$ cat src/rtl/mips_test_monitor.sv
// Pass/fail monitor: checks data-memory writes against a table of expected signature writes, with run-cycle timeout.
// Latency: a write sampled on a rising edge of ph1 is reflected in match_mask/pass/fail right after that edge.
// Backpressure: none; purely observes the write port and never stalls the processor.
module mips_test_monitor #(
   parameter int WIDTH = 32,
   parameter int NUM_CHECKS = 4,
   parameter logic [NUM_CHECKS*WIDTH-1:0] CHECK_ADR  = {32'h1C, 32'h18, 32'h14, 32'h10},
   parameter logic [NUM_CHECKS*WIDTH-1:0] CHECK_DATA = {32'hFFFFFFFF, 32'h55, 32'd21, 32'd7},
   parameter bit ORDERED = 1'b0,
   parameter bit STRICT = 1'b1,
   parameter int TIMEOUT = 3000,
   localparam int IW = (NUM_CHECKS > 1) ? $clog2(NUM_CHECKS) : 1
) (
   input  logic                  ph1,
   input  logic                  reset,
   input  logic                  enable,
   input  logic                  memwrite,
   input  logic [WIDTH-1:0]      dataadr,
   input  logic [WIDTH-1:0]      writedata,
   output logic [31:0]           cycles,
   output logic [NUM_CHECKS-1:0] match_mask,
   output logic                  done,
   output logic                  pass,
   output logic                  fail,
   output logic [1:0]            fail_code,
   output logic [IW-1:0]         fail_index
);

   typedef enum logic [1:0] {
      S_IDLE = 2'b00,
      S_RUN  = 2'b01,
      S_PASS = 2'b10,
      S_FAIL = 2'b11
   } state_t;

   localparam logic [1:0] CODE_NONE     = 2'b00;
   localparam logic [1:0] CODE_DATA     = 2'b01;
   localparam logic [1:0] CODE_ORDER    = 2'b10;
   localparam logic [1:0] CODE_TIMEOUT  = 2'b11;

   // Cycle value on which the timeout fires; cycles then reads TIMEOUT.
   localparam logic [31:0] TO_LAST = (TIMEOUT > 0) ? 32'(TIMEOUT - 1) : 32'd0;

   state_t                state;
   logic [IW-1:0]         next_idx;

   logic                  hit;
   logic [IW-1:0]         hit_idx;
   logic                  data_eq;
   logic                  good_match;
   logic                  wr_fail;
   logic [1:0]            wr_code;
   logic [NUM_CHECKS-1:0] new_mask;
   logic                  all_done;
   logic                  timeout_now;

   // Find the lowest-index unmatched entry whose address equals the write address.
   // Matched entries are skipped so a repeated write never re-triggers a check.
   always_comb begin
      hit     = 1'b0;
      hit_idx = '0;
      data_eq = 1'b0;
      for (int i = 0; i < NUM_CHECKS; i++) begin
         if (!hit && !match_mask[i] && (CHECK_ADR[i*WIDTH +: WIDTH] == dataadr)) begin
            hit     = 1'b1;
            hit_idx = IW'(i);
            data_eq = (CHECK_DATA[i*WIDTH +: WIDTH] == writedata);
         end
      end
   end

   // Classify the current write and compute the mask that would result from it.
   always_comb begin
      good_match = memwrite && hit && data_eq && (!ORDERED || (hit_idx == next_idx));
      wr_fail    = memwrite && hit && (data_eq ? (ORDERED && (hit_idx != next_idx)) : STRICT);
      wr_code    = data_eq ? CODE_ORDER : CODE_DATA;
      new_mask   = match_mask;
      for (int i = 0; i < NUM_CHECKS; i++) begin
         if (good_match && (hit_idx == IW'(i))) begin
            new_mask[i] = 1'b1;
         end
      end
      all_done    = &new_mask;
      timeout_now = (TIMEOUT != 0) && (cycles == TO_LAST);
   end

   // Monitor FSM; priority within RUN is write failure, then pass, then timeout.
   always_ff @(posedge ph1) begin
      if (reset) begin
         state      <= S_IDLE;
         cycles     <= 32'd0;
         match_mask <= '0;
         done       <= 1'b0;
         pass       <= 1'b0;
         fail       <= 1'b0;
         fail_code  <= CODE_NONE;
         fail_index <= '0;
         next_idx   <= '0;
      end else begin
         case (state)
            S_IDLE: begin
               if (enable) begin
                  state  <= S_RUN;
                  cycles <= 32'd0;
               end
            end
            S_RUN: begin
               // Count saturates so very long runs never wrap back to a small value.
               if (cycles != 32'hFFFF_FFFF) begin
                  cycles <= cycles + 32'd1;
               end
               if (wr_fail) begin
                  state      <= S_FAIL;
                  done       <= 1'b1;
                  fail       <= 1'b1;
                  fail_code  <= wr_code;
                  fail_index <= hit_idx;
               end else if (good_match && all_done) begin
                  state      <= S_PASS;
                  match_mask <= new_mask;
                  done       <= 1'b1;
                  pass       <= 1'b1;
               end else begin
                  if (good_match) begin
                     match_mask <= new_mask;
                     if (ORDERED) begin
                        next_idx <= next_idx + IW'(1);
                     end
                  end
                  if (timeout_now) begin
                     state      <= S_FAIL;
                     done       <= 1'b1;
                     fail       <= 1'b1;
                     fail_code  <= CODE_TIMEOUT;
                     fail_index <= '0;
                  end
               end
            end
            default: begin
               // PASS and FAIL hold every output until reset.
               state <= state;
            end
         endcase
      end
   end

endmodule

$ cat config.mk
export PLATFORM = asap7
export DESIGN_NAME = mips_test_monitor
export DESIGN_NICKNAME = d
export VERILOG_FILES = /design/src/rtl/mips_test_monitor.sv
export SDC_FILE = /design/constraint.sdc
export NUM_CORES = 1
export LEC_CHECK = 0
export BUFFER_PORTS_ARGS = -buffer_cell BUFx2_ASAP7_75t_R
export CAP_MARGIN = 25
export CORE_ASPECT_RATIO = 0.5
export CORE_MARGIN = 1.2
export CORE_UTILIZATION = 55
export CORNER = TC
export DETAILED_ROUTE_END_ITERATION = 8
export PLACE_DENSITY = 0.88
export SLEW_MARGIN = 30
export SYNTH_ARGS = -nofsm -noshare
export SYNTH_HDL_FRONTEND = slang
export SYNTH_SLANG_ARGS = --single-unit
export TNS_END_PERCENT = 30
$ cat constraint.sdc
# times in ps, capacitances in fF
create_clock -name ph1 -period 934 [get_ports ph1]
set_clock_uncertainty 5 [all_clocks]
set_input_delay 93.4 -clock ph1 [delete_from_list [all_inputs] [get_ports ph1]]
set_output_delay 93.4 -clock ph1 [all_outputs]
set_load 5 [all_outputs]
Yosys cells after proc, flatten, opt, wreduce, memory -nomap -nowiden
Index checks and enable logic that the tools add are counted.

word-level totals
  bits in registers = 45
  input bits = 68
  output and inout port bits = 43
  word-level logic and storage cells = 100

operators by class
  add/subtract/negate cells = 1
  equality and inequality tests = 18
  muxes and demuxes = 37
  bitwise gates (word level) = 1
  reduce and logical (&&, ||, !) cells = 35

operators with widths
  operator                 number
  $eq A5 B32 Y1 const A    5
  $mux W32                 2
  $pmux W32 S2             1
  $add A32 B1 Y32 const B  1
  $eq A3 B32 Y1 const A    1
  $eq A32 B12 Y1 const B   1
  $eq A32 B32 Y1 const A   1
  $eq A7 B32 Y1 const A    1
  $ne A32 B32 Y1 const B   1
  $mux W2                  12
  $mux W1                  19
  $logic_and A1 B1 Y1      15
  $reduce_and A3 Y1        5
  $mux W4                  2
  $logic_not A1 Y1         7
  $ne A2 B2 Y1 const B     3
  $reduce_bool A2 Y1       3
  $eq A2 B1 Y1 const B     2
  $eq A2 B2 Y1 const B     2
  $logic_not A2 Y1         2
  $ne A4 B4 Y1 const B     1
  $pmux W2 S2              1
  $reduce_and A4 Y1        1
  $reduce_bool A3 Y1       1
  2 further kinds          2

Longest topological paths before layout
Gate-level depths: netlist (run 1).

  depth in word-level cells = 24
  depth in mapped cells = 11
  mapped depth without buffers = 9

Least setup slack after synthesis (run 1)
No wires, ideal clock.

  kind = in2reg
  start point = input port writedata[20]
  end point = register done
  arrival = 389.9 ps
  data required time = 907.5 ps
  setup slack = 517.6 ps
  stages on the path = 10
  path buffers = 1
  cells stage by stage = OR4x1 > OR5x1 > OR5x1 > NAND3x1 > OA21x2 > NOR2x1 > OR3x1 > BUFx3 > AO21x1 > AOI21x1

on the way
  longest elaborated chain between the ends = 12
  elaborated cells on any way between the ends = 25

ends and longest elaborated chain
  item                                                            line  source
  from (decl)                                                     19    input logic [WIDTH-1:0] writedata,
  $eq A3 B32 Y1                                                   67    data_eq = (CHECK_DATA[i*WIDTH +: WIDTH] == writedata);
  $mux W1 (3 in a row)                                            64    if (!hit && !match_mask[i] && (CHECK_ADR[i*WIDTH +: WIDTH] == dataadr)) begin
  $mux W1 (*)                                                     64
  $logic_and A1 B1 Y1                                             74    good_match = memwrite && hit && data_eq && (!ORDERED || (hit_idx == next_idx));
  $logic_and A1 B1 Y1                                             79    if (good_match && (hit_idx == IW'(i))) begin
  $mux W1                                                         79
  $reduce_and A4 Y1                                               83    all_done = &new_mask;
  $logic_and A1 B1 Y1                                             118   end else if (good_match && all_done) begin
  $reduce_bool A3 Y1 (no line) / $mux W1 (equally long branches)  -
  $reduce_and A2 Y1 (no line) / $mux W1 (equally long branches)   -
  to (signal assigned)                                            93    done <= 1'b0;
  to (signal assigned)                                            114   done <= 1'b1;
  to (signal assigned)                                            121   done <= 1'b1;
  to (decl)                                                       22    output logic done,

Every way passes the cells marked *; elsewhere a longest branch is shown, timed or not.
A chain may end at the register's enable or synchronous reset.

Worst setup path in the final report (run 1)
  start point = register cycles[0]
  end point = register cycles[20]

on the way
  longest elaborated chain between the ends = 3
  elaborated cells on any way between the ends = 6

ends and longest elaborated chain
  item                                                      line      source
  from (decl)                                               20        output logic [31:0] cycles,
  from (signal assigned)                                    110       cycles <= cycles + 32'd1;
  $add A32 B1 Y32 / $ne A32 B32 Y1 (equally long branches)  110, 109
  $mux W32 / $ne A2 B2 Y1 (equally long branches)           -
  $pmux W32 S2 / $reduce_and A3 Y1 (equally long branches)  -

Several ways; a longest one is shown, not always the timed one. The select of a mux whose other input is x is not followed.

==> impl_results.md, run 1 <==
* CTS tree: done
* Final Instance Area at 47.37 um2
* I/O pin count at 111
* #FFs+latches synth at 44
* Placed Area at 46.15 um2
* Max Cap Violations at 0
* Core area at 65.83 um2
* Slowest CP cell: DFFHQNx1
* YS warnings at 1
* Final setup fails at 0
* Asr flop ratio synth at 0%
* H-tree levels at 2
* Cell Pwr Density at 2387 nW/um2
* CTS buffer count at 5
* Post-route DRC at 0
* Crit path kind: reg2reg
* Via count at 3,303
* RSZ-0062 raised after global routing: no
* Fillers at 327
* Final worst path period need at 433.4 ps
* Syn_nets at 396
* Die Area at 116.0 um2
* DR top layer: M5
* Worst Path Buf+Inv at 0
* Cell taking the most area after synthesis: DFFHQNx1
* Cells after synthesis at 328
* Ant. Diodes at 0
* DP Wirelength at 715.4 um
* Top cell family by delay on the critical path: simple AND/OR/NAND/NOR gates
* First-pass GRT wire length at 1.405 mm
* Mapped Area at 37.51 um2
* Peak supply drop at 0.001011 V
* Initial Util at 56.99%
* Total power at 113.1 uW
* Crit share post-route at 46.41%
* Clock slew at reported path FFs at 27 ps
* Synthesis-to-finish area growth at 26.27%
* Width of the die at 14.08 um
* DIE HEIGHT at 8.240 um
* Largest net degree at the start of global routing at 30
* Max Slew Vio Count at 0
* Pleak at 0.04585 uW
* IO Port Bufs at 110
* Most used DFF post-synth: DFFHQNx1
* Fmax at 2.307 GHz
* Worst-Skew Late Latency at 58 ps
* M4 wire length at 141 um
* Gr ovfl total at 0
* Status: finished clean
* Root Driver: BUFx4
* CTS Sinks at 44
* Synthesized area per cell at 0.1144 um2
* Row Count at 21
* GRT Total Usage at 9.080%
* Crit end category: flip-flop
* Register area share after synthesis at 34.20%
* Least-Margin Pin Slew at 195.6 ps
* DR iter-0 viols at 37
* Detail Route Antenna Nets at 0
* Setup TNS at 0 ps
* Worst stage delay on the critical path at 70 ps
* Nets at 505
* DRT Pass-1 Iters at 3
* Min-delay worst type: reg2reg
* Synth top area cells: DFFHQNx1 34%, AND3x1 7.5%, OR4x1 7.1%
* Routed length per instance at 1.771 um
* Cts hold-fix bufs at 0
* Setup bufs post-CTS at 0
* Routed WL at 850 um
* Worst Path Required at 975 ps
* DR vias/cell at 6.881
* Fin. Hold Viols at 0
* Slew headroom at 38.86%
* Share of cells above drive strength 1 at 38.13%
* CP startpoint kind: flip-flop
* Synth top area share at 34.20%
* M2 wire length at 285 um
* Post-cts gate resize count at 0
* Final design utilization at 71.96%
* CTS Buffer Depth at 2
* Vias in the first global route at 3,321
* Library cells used by synthesis at 28
* Worst Path Arrival at 475 ps
* M3 wire len at 381 um
* Crit path max fanout at 11
* Placer Congestion at 0.5957
* CP cell instances: OR3x2 -> OR4x1 -> OR4x1 -> AOI21x1 -> OR3x2 -> OR4x2 -> OR3x1 -> XNOR2x1 -> AND2x4
-- cell families after synthesis --
| group | after synthesis | share of synthesized area [%] |
|---|---|---|
| compound gates | 43 | 12.40 |
| flops | 44 | 34.20 |
| buf+inv | 65 | 8.278 |
| xor+xnor | 4 | 1.749 |
| simple gates | 172 | 43.37 |
-- layout by cell type (no fill, tap or decap), types with 13 or more instances in the layout --
master    instances
AND3x1           32
AND4x1           17
BUFx2           110
DFFHQNx1         44
INVx1            57
NAND2x1          23
NOR2x1           13
OA21x2           13
OR3x1            21
OR4x1            26
-- power by group --
part	leakage [uW]	switching (uW)	internal [uW]
sequential	0.00963	0.299	55.7
clock	0.00170	19.2	25.2
combinational	0.0345	6.31	6.33
total	0.0458	25.8	87.3
-- cells in the mapped netlist, types with 4 or more instances --
library cell / n
AND2x2: 11
OR2x2: 10
DFFHQNx1: 44
OR4x1: 26
NOR2x1: 13
NAND2x1: 23
AND5x1: 6
INVx1: 57
AO21x1: 7
OA211x2: 4
AND3x1: 32
OAI21x1: 7
OA21x2: 13
OR3x1: 21
AND4x1: 17
BUFx2: 6
AOI21x1: 10
-- sequential cells by signal (all words and copies together) (netlist names) --
signal and flops:
fail_code 2, done 1, cycles 32, match_mask 4, state 2, pass 1
fail_index 2
-- final timing paths --
| check | startpoint | endpoint | slack, ps | depth (start not counted) |
|---|---|---|---|---|
| min reg2reg | done$_SDFFE_PP0P_ | done$_SDFFE_PP0P_ | 49 | 1 |
| min | done$_SDFFE_PP0P_ | done$_SDFFE_PP0P_ | 49 | 1 |
| max reg2reg | cycles[0]$_SDFFE_PP0P_ | cycles[20]$_SDFFE_PP0P_ | 501 | 9 |
| max | cycles[0]$_SDFFE_PP0P_ | cycles[20]$_SDFFE_PP0P_ | 501 | 9 |
-- per-stage QoR --
stage	setup slack [ps]	std cells	hold WS (ps)
2_1_floorplan	517.6	328	47.16
3_3_place_gp	483.4	472	49.57
3_5_place_dp	478.9	472	49.19
4_1_cts	504.9	480	48.93
5_1_grt	487.9	480	51.07
6_report	500.6	480	48.53
-- per-layer routing --
| layer | up-vias | GRT usage, % |
|---|---|---|
| M7 | - | 0 |
| M6 | 0 | 0 |
| M5 | 0 | 3.263 |
| M4 | 46 | 6.954 |
| M3 | 224 | 17.80 |
| M2 | 1671 | 16.73 |
| M1 | 1362 | - |
-- area by class of cell --
type	instances	area, um2	area share, %
sequential	44	12.83	27.09
multi-input combinational	219	21.58	45.55
inverter	57	2.493	5.263
timing repair buffer	110	8.019	16.93
tap	42	1.225	2.585
clock buffer	7	1.152	2.432
clock inverter	1	0.07290	0.1539
Note: power is estimated with default switching activity, not from simulation.
==> run 2, diff against run 1 <==
Settings changed: CORE_UTILIZATION 55 to 46, PLACE_DENSITY 0.88 to 0.78.
Clock period 934 ps to 370 ps, I/O delays scaled along.
==> impl_results.md, run 2 (synthesis results as in run 1) <==
* Most frequent CP cell: OR4x1
* Grt M4 use at 5.509%
* Die Area at 133.3 um2
* Sw Share at 23.92%
* Crit path max fanout at 4
* Root Driver: BUFx4
* Initial Util at 47.60%
* RSZ-0062 raised after global routing: yes
* Post-route DRC at 0
* Worst stage delay on the critical path at 57 ps
* Share of cells above drive strength 1 at 45.25%
* Cts hold-fix bufs at 0
* DR vias/cell at 6.553
* Slew headroom at 78.84%
* I/O pin count at 111
* DRT Pass-1 Iters at 3
* Width of the die at 15.17 um
* Routed length per instance at 1.697 um
* Core area at 78.80 um2
* Pleak at 0.05665 uW
* Fin. Hold Viols at 0
* Detail Route Antenna Nets at 0
* Setup slack at placement at -13.29 ps
* Status: finished, violations left
* Routing usage on M2 at 16.27%
* Cell Int Power at 194.1 uW
* CP startpoint kind: flip-flop
* Synthesis-to-finish area growth at 38.98%
* Top cell family by delay on the critical path: simple AND/OR/NAND/NOR gates
* First-pass GRT wire length at 1.444 mm
* Placer Congestion at 0.5650
* Logic pwr share at 14.0%
* CP cell instances: OR4x1 -> OR4x1 -> BUFx3 -> OR4x1 -> AOI21x1 -> OR3x2 -> OR2x2 -> OR3x1 -> OR2x2 -> AND3x1
* DP Wirelength at 778.5 um
* Ant. Diodes at 0
* CTS Buffer Depth at 2
* Clock slew at reported path FFs at 25 ps
* Gr ovfl total at 0
* Vias in the first global route at 3,326
* Sw power at 61.03 uW
* Final WS setup at -2.420 ps
* Biggest registers after layout: cycles: 32 flops, match_mask: 4 flops
* Cell Pwr Density at 4894 nW/um2
* Commonest non-fill, non-tap cell in the layout: BUFx2
* Via count at 3,545
* Violated checks: negative setup slack
* Final worst path period need at 372.4 ps
* Max Slew Vio Count at 0
* Slowest CP cell: DFFHQNx1
* Row Count at 23
* Crit end category: flip-flop
* CTS tree: done
* H-tree levels at 2
* Sequential share of power at 55.3%
* Least-Margin Pin Slew at 67.72 ps
* CTS buffer count at 5
* Crit path kind: reg2reg
* Min-delay worst type: in2reg
* IO Port Bufs at 110
* Nets at 562
* Most Crowded Layer GR: M2
* Final setup fails at 2
* Number of flip-flops in the largest register at 32
* Final Instance Area at 52.14 um2
* GRT Total Usage at 8.224%
* Worst Path Buf+Inv at 1
* DR iter-0 viols at 24
* Peak supply drop at 0.002463 V
* Worst Path Required at 410 ps
* Max Cap Violations at 0
* Fmax at 2.685 GHz
* Routed WL at 918 um
* DIE HEIGHT at 8.786 um
* Clock power share at 30.8%
* Crit share post-route at 100.7%
* Worst Path Arrival at 412 ps
* CTS Sinks at 44
* Largest Register: cycles
* Worst-Skew Late Latency at 57 ps
* Largest net degree at the start of global routing at 28
* Placed Area at 50.26 um2
* M3 Usage GRT at 16.19%
* Most frequent cells in the layout: 112 x BUFx2, 57 x INVx1, 55 x BUFx3, 44 x DFFHQNx1, 32 x AND3x1
==> run 2: layer usage <==
layer,up-vias,wire length [um],share of wire (%)
M5,2,29,3.2
M3,238,413,45
M4,46,144,16
M1,1476,-,-
M2,1783,330,36
M7,-,0,0
M6,0,0,0
==> run 2: layout make-up <==
type	count	area (um2)
fillers	450	26.67
well taps	46	1.341
multi-input cells	219	21.58
repair buffers	167	13.12
flip-flops and latches	44	12.83
inverters	57	2.493
clock buffers	8	0.7727
==> run 2: power groups by stage <==
stage,Combinational (uW),Clock (uW),Sequential [uW]
floorplan,16.4,0,147
global placement,33.1,0,147
detailed placement,33.4,0,147
CTS,33.4,78.4,141
global route,37.3,82.9,141
finish,35.6,78.5,141
==> run 2: timing repair <==
item | 4_1_cts | 5_1_grt
setup buffers | 1 | 11
pin swaps | 2 | 10
endpoints found under the hold margin | 0 | 0
endpoints found under the setup margin | 4 | 10
resized for setup | 0 | 1
==> run 2: metrics by stage <==
| stage | util (%) | std cells | hold WS (ps) | TNS [ps] | total power (uW) |
|---|---|---|---|---|---|
| 2_1_floorplan | - | 328 | 47.16 | -86.82 | 163.8 |
| 3_3_place_gp | 63.77 | 521 | 48.82 | -31.43 | 180.2 |
| 5_1_grt | 66.16 | 541 | 3.102 | -47.44 | 261.3 |
| 6_report | 66.16 | 541 | 2.321 | -3.723 | 255.2 |
| 3_5_place_dp | 63.77 | 521 | 49.05 | -61.82 | 180.5 |
| 4_1_cts | 64.87 | 530 | 3.259 | -9.273 | 252.9 |
==> run 2: final timing paths <==
path	start	to	slack, ps	depth (start not counted)
max	cycles[6]$_SDFFE_PP0P_	cycles[30]$_SDFFE_PP0P_	-2	10
min	reset	state[1]$_SDFFE_PP0P_	2	2
max reg2reg	cycles[6]$_SDFFE_PP0P_	cycles[30]$_SDFFE_PP0P_	-2	10
min reg2reg	done$_SDFFE_PP0P_	done$_SDFFE_PP0P_	49	1
==> run 3, diff against run 2 <==
Settings changed: ABC_AREA set to 1, CORE_UTILIZATION 46 to 49, PLACE_DENSITY 0.78 to 0.79.
==> impl_results.md, run 3 <==
* YS warnings at 1
* H-tree levels at 2
* Depth of the worst hold-timing path at 2
* First-pass GRT wire length at 1.896 mm
* Placer Congestion at 0.5319
* Most used DFF post-synth: DFFHQNx1
* M3 wire len at 530 um
* Nets at 692
* Asr flop ratio synth at 0%
* Vias in the first global route at 4,320
* Final design utilization at 64.32%
* Fmax at 2.757 GHz
* Final Instance Area at 66.08 um2
* CTS Sinks at 44
* Root Driver: BUFx4
* Placed Area at 63.96 um2
* Synth top area share at 24.18%
* Number of flip-flops in the largest register at 32
* Crit end category: flip-flop
* Status: finished clean
* Register Area at 12.83 um2
* Cell Pwr Density at 4227 nW/um2
* Syn_nets at 545
* CTS Buffer Depth at 2
* Post-route DRC at 0
* Share of cells above drive strength 1 at 40.64%
* Most frequent CP cell: AND3x4
* Pleak at 0.06562 uW
* Top post-synthesis cells by count: 89 x NOR2x1, 65 x INVx1, 45 x NAND2x1
* Worst Path Required at 420 ps
* Initial Util at 51.65%
* GRT Total Usage at 8.298%
* Fillers at 577
* Crit share post-route at 98.02%
* Detail Route Antenna Nets at 0
* Synthesized area per cell at 0.1112 um2
* Min-delay worst type: in2reg
* Synth top area cells: DFFHQNx1 24%, NOR2x1 15%, NAND2x1 7.4%
* Cells after synthesis at 477
* CTS buffer count at 5
* Synthesis-to-finish area growth at 24.54%
* Crit path max fanout at 8
* Largest net degree at the start of global routing at 22
* Routed length per instance at 1.734 um
* Mapped Area at 53.06 um2
* Commonest non-fill, non-tap cell in the layout: BUFx2
* Max Slew Vio Count at 0
* Core area at 102.7 um2
* CP startpoint kind: flip-flop
* Peak supply drop at 0.001478 V
* Fin. Hold Viols at 0
* Area of the multi-input gates at 35.58 um2
* Least-Margin Pin Slew at 155.2 ps
* Setup slack at placement at -7.805 ps
* Register area share after synthesis at 24.18%
* Die Area at 167.0 um2
* M4 wire length at 158 um
* R2R depth at 13
* RR Endpoint: cycles[15]$_SDFFE_PP0P_
* M2 wire length at 451 um
* Routed WL at 1.174 mm
* I/O pin count at 111
* Slew headroom at 51.51%
* Width of the die at 17.12 um
* Worst stage delay on the critical path at 61 ps
* CP cell instances: INVx2 -> AND3x4 -> NAND2x2 -> NOR2x2 -> AND3x4 -> AND3x4 -> AND3x4 -> AND2x4 -> AO21x2 -> NAND2x2 -> BUFx4f -> NOR2x1 -> OA21x2
* Hold_sp: reset
* Final worst path period need at 362.7 ps
* Reg-to-Reg Start: cycles[2]$_SDFFE_PP0P_
* RSZ-0062 raised after global routing: yes
* Most common cell in the netlist: NOR2x1
* Biggest registers after layout: cycles: 32 flops, match_mask: 4 flops
* #FFs+latches synth at 44
* CTS tree: done
* DR top layer: M5
* DIE HEIGHT at 9.758 um
* Worst-Skew Late Latency at 58 ps
* R2R setup slack at 7 ps
* Cell taking the most area after synthesis: DFFHQNx1
* Gr ovfl total at 0
* Worst Path Arrival at 413 ps
* Crit path kind: reg2reg
* Ant. Diodes at 0
* Row Count at 26
* WHS Endpoint: cycles[27]$_SDFFE_PP0P_
* Library cells used by synthesis at 31
* IO Port Bufs at 110
* Slowest CP cell: DFFHQNx1
* Via count at 4,437
* Most frequent cells in the layout: 111 x BUFx2, 88 x NOR2x1, 65 x INVx1, 44 x NAND2x1, 44 x DFFHQNx1
* Max Cap Violations at 0
* Final WS setup at 7.335 ps
* Final setup fails at 0
* DR iter-0 viols at 32
* DRT Pass-1 Iters at 3
* Cts hold-fix bufs at 0
* DR vias/cell at 6.554
* Clock slew at reported path FFs at 26 ps
* Largest Register: cycles
* DP Wirelength at 975.8 um
==> run 3: cell types whose count changed after synthesis, moves of 8 or more <==
cell | before | now
NAND2x1 | 23 | 45
OR3x1 | 21 | 4
INVx1 | 57 | 65
NOR2x1 | 13 | 89
AND2x2 | 11 | 28
AND3x1 | 32 | 23
AND4x1 | 17 | 28
NAND3x1 | 2 | 12
OA21x2 | 13 | 24
OR4x1 | 26 | 0
AOI21x1 | 10 | 31
==> run 3: report_power, final <==
group | internal, uW | total (uW) | leakage [uW] | switching, uW
clock network | 39.6 | 86.5 | 0.00105 | 46.8
registers | 140 | 141 | 0.00963 | 0.482
logic | 23.9 | 52.1 | 0.0549 | 28.1
==> run 3: stage by stage <==
stage / hold slack, ps / total power (uW) / setup TNS (ps) / instances
global route: 8.645 / 285.1 / -15.86 / 677
global placement: 48.87 / 195.5 / -0.5275 / 657
finish: 6.795 / 279.3 / 0 / 677
floorplan: 47.25 / 177.5 / -1042 / 477
detailed placement: 49.30 / 195.9 / -40.08 / 657
CTS: 8.672 / 276.1 / 0 / 665
==> run 3: layout make-up <==
class | count | share of cell area (%)
Multi-Input combinational cell | 350 | 53.84
Sequential cell | 44 | 19.42
Timing Repair Buffer | 151 | 18.23
Inverter | 72 | 4.921
Tap cell | 52 | 2.295
Clock buffer | 7 | 1.192
Clock inverter | 1 | 0.1103
==> run 3: worst max path at each step <==
stage / cells past startpoint / endpoint / slack (ps) / from
after global placement: 16 / fail_code[1]$_SDFFE_PP0P_ / -0.2 / dataadr[4]
after global routing: 13 / cycles[23]$_SDFFE_PP0P_ / -3 / cycles[1]$_SDFFE_PP0P_
after floorplan: 13 / cycles[5]$_SDFFE_PP0P_ / -43 / cycles[0]$_SDFFE_PP0P_
after detailed placement: 16 / fail_code[1]$_SDFFE_PP0P_ / -8 / dataadr[4]
final: 13 / cycles[15]$_SDFFE_PP0P_ / 7 / cycles[2]$_SDFFE_PP0P_
after CTS: 14 / cycles[8]$_SDFFE_PP0P_ / 1 / cycles[0]$_SDFFE_PP0P_
==> run 3: routing by layer <==
metal | up-vias | GRT usage (%)
M7 | - | 0
M1 | 1859 | -
M5 | 0 | 2.005
M3 | 258 | 16.24
M6 | 0 | 0
M2 | 2275 | 17.54
M4 | 45 | 4.453
==> run 3: kinds of logic (layout without fill, tap and decap cells) <==
family                 Yosys count  count (layout)  share of synthesized area (%)
AO/OA/AOI/OAI                   86              86                          17.50
XOR/XNOR                         7               7                          2.116
buffers and inverters           83             231                          8.986
flip-flops                      44              44                          24.18
AND/OR/NAND/NOR                257             257                          47.21
==> run 3: critical path, delay by kind of cell (launching register included) <==
kind | cells | cell delay [ps]
compound gates | 2 | 53
flops | 1 | 61
simple gates | 9 | 195
buf+inv | 2 | 44
==> run 3: what timing repair did <==
item / CTS / global route
setup endpoints to repair: 0 / 18
setup buffers: 0 / 9
gates resized for setup: 0 / 9
